### config.mk
export PLATFORM = ihp-sg13g2
export DESIGN_NAME = neuron_mac
export DESIGN_NICKNAME = d
export VERILOG_FILES = /design/src/rtl/neuron_mac.sv
export SDC_FILE = /design/constraint.sdc
export NUM_CORES = 1
export LEC_CHECK = 0
export BUFFER_PORTS_ARGS = -buffer_cell sg13g2_buf_4
export CAP_MARGIN = 20
export CORE_UTILIZATION = 61
export DETAILED_ROUTE_END_ITERATION = 10
export MAX_ROUTING_LAYER = Metal4
export PLACE_DENSITY = 0.84
export SLEW_MARGIN = 25
export SYNTH_ARGS = -nofsm -noshare
export SYNTH_HDL_FRONTEND = slang
export SYNTH_SLANG_ARGS = --single-unit
### constraint.sdc
create_clock -name clk_i -period 4.1 [get_ports clk_i]
set_input_delay 1.025 -clock clk_i [delete_from_list [all_inputs] [get_ports clk_i]]
set_output_delay 1.025 -clock clk_i [all_outputs]
set_load 0.1 [all_outputs]
### src/rtl/neuron_mac.sv
// Eight-element weighted-sum neuron: accepts a frame of activations over a valid/ready
// handshake, accumulates data*weight with saturation, and reports the sum and a fire flag.
//
// state | meaning
// IDLE  | waiting for element 0; last result retained on sum_o/fire_o
// ACCUM | elements 1..7 being accumulated against the captured weights
// DONE  | result presented on out_valid_o until the consumer takes it

module neuron_mac #(
  parameter int                     WIDTH_P     = 8,
  parameter int                     ACC_WIDTH_P = 16,
  parameter logic [ACC_WIDTH_P-1:0] THRESHOLD_P = 16'd4000
) (
  input  logic                   clk_i,
  input  logic                   rst_ni,
  input  logic [WIDTH_P-1:0]     weight_0,
  input  logic [WIDTH_P-1:0]     weight_1,
  input  logic [WIDTH_P-1:0]     weight_2,
  input  logic [WIDTH_P-1:0]     weight_3,
  input  logic [WIDTH_P-1:0]     weight_4,
  input  logic [WIDTH_P-1:0]     weight_5,
  input  logic [WIDTH_P-1:0]     weight_6,
  input  logic [WIDTH_P-1:0]     weight_7,
  input  logic                   in_valid_i,
  output logic                   in_ready_o,
  input  logic [WIDTH_P-1:0]     in_data_i,
  output logic                   out_valid_o,
  input  logic                   out_ready_i,
  output logic [ACC_WIDTH_P-1:0] sum_o,
  output logic                   fire_o,
  output logic                   busy_o
);

  typedef enum logic [1:0] {
    IDLE  = 2'd0,
    ACCUM = 2'd1,
    DONE  = 2'd2
  } state_t;

  state_t                 state;
  logic [WIDTH_P-1:0]     w_live [8];
  logic [WIDTH_P-1:0]     w_cap  [8];
  logic [2:0]             idx;
  logic [ACC_WIDTH_P-1:0] acc;

  logic                   accept;
  logic [WIDTH_P-1:0]     w_sel;
  logic [2*WIDTH_P-1:0]   prod;
  logic [ACC_WIDTH_P-1:0] prod_ext;
  logic [ACC_WIDTH_P-1:0] acc_base;
  logic [ACC_WIDTH_P:0]   sum_wide;
  logic [ACC_WIDTH_P-1:0] acc_next;

  assign w_live = '{weight_0, weight_1, weight_2, weight_3,
                    weight_4, weight_5, weight_6, weight_7};

  // Element 0 multiplies by the live weight_0 because the capture happens on that same edge.
  always_comb begin
    in_ready_o = (state != DONE);
    accept     = in_valid_i & in_ready_o;
    w_sel      = (state == IDLE) ? w_live[0] : w_cap[idx];
    acc_base   = (state == IDLE) ? '0 : acc;
    prod       = {{WIDTH_P{1'b0}}, in_data_i} * {{WIDTH_P{1'b0}}, w_sel};
    prod_ext   = ACC_WIDTH_P'(prod);
    sum_wide   = {1'b0, acc_base} + {1'b0, prod_ext};
    acc_next   = sum_wide[ACC_WIDTH_P] ? '1 : sum_wide[ACC_WIDTH_P-1:0];
  end

  always_ff @(posedge clk_i or negedge rst_ni) begin
    if (!rst_ni) begin
      state       <= IDLE;
      acc         <= '0;
      idx         <= '0;
      sum_o       <= '0;
      fire_o      <= 1'b0;
      out_valid_o <= 1'b0;
      busy_o      <= 1'b0;
      for (int i = 0; i < 8; i++) w_cap[i] <= '0;
    end else begin
      case (state)
        IDLE: begin
          if (accept) begin
            w_cap  <= w_live;
            acc    <= acc_next;
            idx    <= 3'd1;
            state  <= ACCUM;
            busy_o <= 1'b1;
          end
        end
        ACCUM: begin
          if (accept) begin
            acc <= acc_next;
            idx <= idx + 3'd1;
            if (idx == 3'd7) begin
              state       <= DONE;
              busy_o      <= 1'b0;
              out_valid_o <= 1'b1;
              sum_o       <= acc_next;
              fire_o      <= (acc_next >= THRESHOLD_P);
            end
          end
        end
        DONE: begin
          if (out_ready_i) begin
            state       <= IDLE;
            out_valid_o <= 1'b0;
          end
        end
        default: begin
          state       <= IDLE;
          busy_o      <= 1'b0;
          out_valid_o <= 1'b0;
        end
      endcase
    end
  end

endmodule
==> results.cfg, run 1 <==
[finish]
mostFrequentLayoutCells = nand2_1 (141), buf_1 (124), o21ai_1 (101), dfrbpq_1 (101), buf_4 (96)
syn2layout_area_growth_pct = 16.2
final_cells = 1283
layout_commonest_cell = nand2_1
fill_cells = 1119
drive_gt1_share_pct = 13.0
final_nets = 1353
design_area_um2 = 18400
antenna_cells = 0

[detailed_routing]
drc_errors = 0
drt_wl_total_um = 35300
dr.first_iter.drc_count = 623
ant_nets = 0
via_per_inst = 6.74
dr_total_vias = 8643
drt_pre_antenna_iters = 5
wl_per_cell_um = 27.5

[synthesis]
synthFlopType = dfrbpq_1
syn_inst = 1091
ys_seq_elements = 104
synth.area.top_cells = dfrbpq_1 (32%), mux2_1 (11%), xnor2_1 (7.7%), nand2_1 (6.5%), o21ai_1 (5.8%)
synth_nets = 1167
synth_cell_type_count = 38
yosysSeqAreaShare_pct = 32.2
synth_top_area_share_pct = 32.2
yosysWarnings = 1
syn-cell-area_um2 = 15800
postSynthAreaPerCell_um2 = 14.5
yosysTopAreaCell = dfrbpq_1

[run_status]
status = complete, but fails checks
failed_checks = fanout limit

[grt]
antenna_found_initial = 0
grt_overflow_total = 0
grt.total_usage_pct = 16.5
grt_max_degree = 17
grt_pass1_vias = 8364
grt_pass1_wl_um = 54500

[critical_path]
r2r_start = idx[0]$_DFFE_PN0P_
r2r_slack_ns = 0.19
max_stage_delay_ns = 0.20
crit_family = simple AND/OR/NAND/NOR gates
r2r_cells = 24
reg2reg_to = acc[6]$_DFFE_PN0P_
cp_max_fo = 8
worstPathArrival_ns = 4.09
startpoint_type = input pin
cp-end-kind = register
criticalPathCategory = in -> reg
worstPathCellList = buf_4, nand2_1, buf_1, a21oi_1, xnor2_1, xnor2_1, buf_2, xnor2_1, xnor2_1, nand3_1, nand3_1, a221oi_1, buf_2, or3_1, a221oi_1, a221oi_1, or3_1, a221oi_1, o21ai_1, buf_2, buf_8, nor2_1, o21ai_1
cp_num_buf_inv = 6
crit_required_ns = 4.26
slowest_stage = nand3_1

[floorplanning]
taps = 0
start_util_pct = 62.1
fp-row-count = 42
core_region_area_um2 = 25500
ios = 96
dieArea_um2 = 38400
chipWidth_um = 196
die_y_um = 196

[placed_design]
dpl.hpwl_um = 27500
dpl.cell_count = 1224
placed_area_um2 = 17200
place_congestion = 0.704
numPortBuffers = 95
pre_cts_slack_ns = -0.0447

[sta]
fmax_ghz = 0.255
setup-violations-final = 0
slew_viol_final = 0
worst_pin_slew_ns = 0.479
min_period_ns = 3.93
finalHoldViolations = 0
layout_setup_ws_ns = 0.172
skew_ns = 0.0160
post-route-period-util_pct = 95.8
drv_fanout = 1
maxSlewHeadroom_pct = 80.9

[hold_path]
hold_end = sum_o[2]$_DFFE_PN0P_
hold_start = sum_o[2]$_DFFE_PN0P_
min-delay-path-class = reg -> reg
min_path_cells = 2

[clock_tree]
clk_latency_ns = 0.31
cts_sinks = 104
cts-buffers-inserted = 17
root_buffer = buf_8
cts_htree_levels = 4
cts_tree = built
path_clk_slew_ns = 0.03
clockBufferDepth = 2

[job]
maxCapViolations = 0
==> cell type report <==
cell class                      count  area [um^2]  area share, %
Clock buffer                       17          749           4.08
Clock inverter                      8         43.5          0.237
Inverter                           25          136          0.741
Multi-Input combinational cell    886         9780           53.2
Sequential cell                   104         5100           27.8
Timing Repair Buffer              243         2560           13.9
==> sequential cells by signal (all words and copies together), names as in the netlist <==
name / count
w_cap: 64
acc: 16
sum_o: 16
idx: 3
state: 2
busy_o: 1
fire_o: 1
out_valid_o: 1
==> synth_stat cells, types with 18 or more instances <==
master / count
xor2_1: 29
mux2_1: 94
a22oi_1: 18
and2_1: 25
o21ai_1: 101
a21oi_1: 53
inv_1: 25
nand2b_1: 33
dfrbpq_1: 104
nand4_1: 23
nand2_1: 142
buf_1: 48
xnor2_1: 84
nand3_1: 51
nor2_1: 83
a21o_1: 26
==> through the flow <==
step	hold slack [ns]	util [%]	TNS, ns
2_1_floorplan	0.263	-	0
3_3_place_gp	0.281	67.7	0
3_5_place_dp	0.283	67.7	-0.105
4_1_cts	0.292	70.8	0
5_1_grt	0.310	72.2	-0.549
6_report	0.293	72.2	0
==> metal layers <==
metal   track usage [%]  share of wire, %  routed length, um  vias up
Metal5                -                 0                  0        -
Metal4            0.739               7.2               2560        0
Metal3             17.2                40              14100      447
Metal2             31.6                53              18600     3954
Metal1                -                 -                  -     4242
==> worst register-to-register path: stages (launching register included) <==
cell and delay, ns:
dfrbpq_2 0.26, buf_1 0.17, mux2_1 0.16, o21ai_1 0.11, or4_1 0.34, a21oi_1 0.15
xnor2_1 0.18, xnor2_1 0.13, buf_2 0.12, xnor2_1 0.11, xnor2_1 0.17, nand3_1 0.20
nand3_1 0.11, a221oi_1 0.05, buf_2 0.11, or3_1 0.16, a221oi_1 0.15, a221oi_1 0.15
or3_1 0.19, a221oi_1 0.20, o21ai_1 0.10, buf_2 0.12, buf_8 0.10, nor2_1 0.13
o21ai_1 0.09
==> what timing repair did <==
action | CTS | global route
endpoints found under the setup margin | 3 | 33
hold buffers | 0 | 0
pin swaps | 1 | 27
gates resized for setup | 0 | 21
gates cloned | 0 | 0
setup buffers | 2 | 32
==> cell families (layout without fill, tap and decap cells) <==
group	after synthesis	after routing	synth area share (%)
simple gates	459	459	25.6
compound gates	216	216	13.8
xor+xnor	113	113	10.4
flops	104	104	32.2
buf+inv	101	293	6.27
mux	98	98	11.8
==> how the worst max path moves through the flow <==
stage	startpoint	end	cells after the start
after floorplan	in_data_i[2]	sum_o[12]$_DFFE_PN0P_	23
after global placement	in_data_i[4]	sum_o[1]$_DFFE_PN0P_	21
after detailed placement	in_data_i[4]	sum_o[1]$_DFFE_PN0P_	21
after CTS	idx[0]$_DFFE_PN0P_	acc[6]$_DFFE_PN0P_	23
after global routing	idx[2]$_DFFE_PN0P_	sum_o[1]$_DFFE_PN0P_	24
final	weight_0[2]	acc[6]$_DFFE_PN0P_	23
Power of run 1 is left out: the tool's default activity adds up to more than one toggle a clock period on the data nets, which glitch-free logic cannot reach.
==> run 2, diff against run 1 <==
--- a/config.mk
+++ b/config.mk
@@ -7,7 +7,9 @@
 export LEC_CHECK = 0
 export BUFFER_PORTS_ARGS = -buffer_cell sg13g2_buf_4
 export CAP_MARGIN = 20
+export CORE_ASPECT_RATIO = 1.25
 export CORE_UTILIZATION = 61
+export CTS_BUF_LIST = sg13g2_buf_16
 export DETAILED_ROUTE_END_ITERATION = 10
 export MAX_ROUTING_LAYER = Metal4
 export PLACE_DENSITY = 0.84
==> results.cfg, run 2 (same netlist as run 1, synthesis figures left out) <==
[critical_path]
r2r_start = idx[2]$_DFFE_PN0P_
cp_max_fo = 8
r2r_cells = 22
cp_common_cell = xnor2_1
crit_cells = 22
r2r_slack_ns = 0.26
max_stage_delay_ns = 0.22
criticalPathCategory = in -> reg
cp_num_buf_inv = 4
crit_family = compound AO/OA/AOI/OAI gates
critPathLaunch = in_data_i[4]
worstPathCellList = buf_4, and2_2, o21ai_1, o21ai_1, xnor2_1, xnor2_1, xnor2_1, xnor2_1, xnor2_1, xnor2_1, a221oi_1, buf_1, or3_1, a221oi_1, a221oi_1, or3_1, a221oi_1, o21ai_1, buf_4, buf_4, nor2_2, o21ai_1
slowest_stage = a221oi_1
reg2reg_to = acc[9]$_DFFE_PN0P_
worstPathArrival_ns = 4.00
startpoint_type = input pin
cp-end-kind = register
endpoint = acc[9]$_DFFE_PN0P_
crit_required_ns = 4.18

[grt]
antenna_found_initial = 0
grt_pass1_wl_um = 52200
grt_max_degree = 17
grt_overflow_total = 0
grt.total_usage_pct = 16.2
grt_pass1_vias = 8013

[run_status]
failed_checks = fanout limit
status = complete, but fails checks

[clock_tree]
cts-buffers-inserted = 17
path_clk_slew_ns = 0.03
cts_htree_levels = 4
cts_sinks = 104
root_buffer = buf_16
cts_tree = built
clockBufferDepth = 2
holdBufCountCts = 0
clk_latency_ns = 0.22

[detailed_routing]
drt_pre_antenna_iters = 5
dr_total_vias = 8562
ant_nets = 0
drc_errors = 0
drt_wl_total_um = 34000
wl_per_cell_um = 26.4
via_per_inst = 6.64
dr.first_iter.drc_count = 685

[placed_design]
place_congestion = 0.689
dpl.hpwl_um = 27100
pre_cts_slack_ns = -0.0983
numPortBuffers = 95

[floorplanning]
taps = 0
core_region_area_um2 = 25500
ios = 96
chipWidth_um = 179
start_util_pct = 62.0
dieArea_um2 = 38500
fp-row-count = 47
die_y_um = 215

[finish]
drive_gt1_share_pct = 12.6
largest_reg_flops = 64
syn2layout_area_growth_pct = 16.3
layout_commonest_cell = nand2_1
final_nets = 1359
fin_util_pct = 72.1
mostFrequentLayoutCells = nand2_1 (142), buf_1 (129), dfrbpq_1 (103), o21ai_1 (101), buf_4 (99)
largest_register = w_cap
fill_cells = 1179
antenna_cells = 0
reg_top3 = w_cap (64), acc (16), sum_o (16)

[sta]
tns_ns = 0
min_period_ns = 3.92
finalHoldViolations = 0
setup-violations-final = 0
maxSlewHeadroom_pct = 82.0
grt_setup_unrepaired = yes
skew_ns = 0.0155
fmax_ghz = 0.255
drv_fanout = 1
layout_setup_ws_ns = 0.180
post-route-period-util_pct = 95.6
slew_viol_final = 0
hold_slack_ns = 0.282
worst_pin_slew_ns = 0.452

[hold_path]
min-delay-path-class = reg -> reg

[job]
maxCapViolations = 0
[run 2: area by class of cell]
class	count	area (um^2)	share of cell area (%)
timing repair buffer	249	2580	14.0
clock inverter	8	43.5	0.237
clock buffer	17	771	4.19
multi-input combinational	886	9770	53.1
sequential	104	5100	27.7
inverter	25	136	0.740
[run 2: what timing repair did]
action,CTS,global route
setup endpoints to repair,0,33
resized for setup,0,19
setup buffers,0,39
[run 2: stage by stage]
stage               cells  cell area (um^2)
floorplan            1091             15800
global placement     1226             17200
detailed placement   1226             17200
CTS                  1251             18000
global route         1289             18400
finish               1289             18400
[run 2: metal layers]
metal / track usage, % / routed length (um)
Metal2: 31.8 / 18100
Metal3: 15.9 / 12900
Metal4: 0.836 / 2980
Metal5: - / 0
[run 2: worst min path at each step]
stage / startpoint / end / slack, ns / cells past startpoint
finish: sum_o[3]$_DFFE_PN0P_ / sum_o[3]$_DFFE_PN0P_ / 0.28 / 2
global route: sum_o[3]$_DFFE_PN0P_ / sum_o[3]$_DFFE_PN0P_ / 0.30 / 2
CTS: sum_o[3]$_DFFE_PN0P_ / sum_o[3]$_DFFE_PN0P_ / 0.29 / 2
detailed placement: sum_o[3]$_DFFE_PN0P_ / sum_o[3]$_DFFE_PN0P_ / 0.28 / 2
global placement: sum_o[3]$_DFFE_PN0P_ / sum_o[3]$_DFFE_PN0P_ / 0.28 / 2
floorplan: acc[11]$_DFFE_PN0P_ / acc[11]$_DFFE_PN0P_ / 0.26 / 2
[run 2: tightest hold or removal path: stages, from the launching register on]
cell and delay (ns):
dfrbpq_1 0.17, nand2_1 0.04, o21ai_1 0.04
Power of run 2 is left out for the same reason.
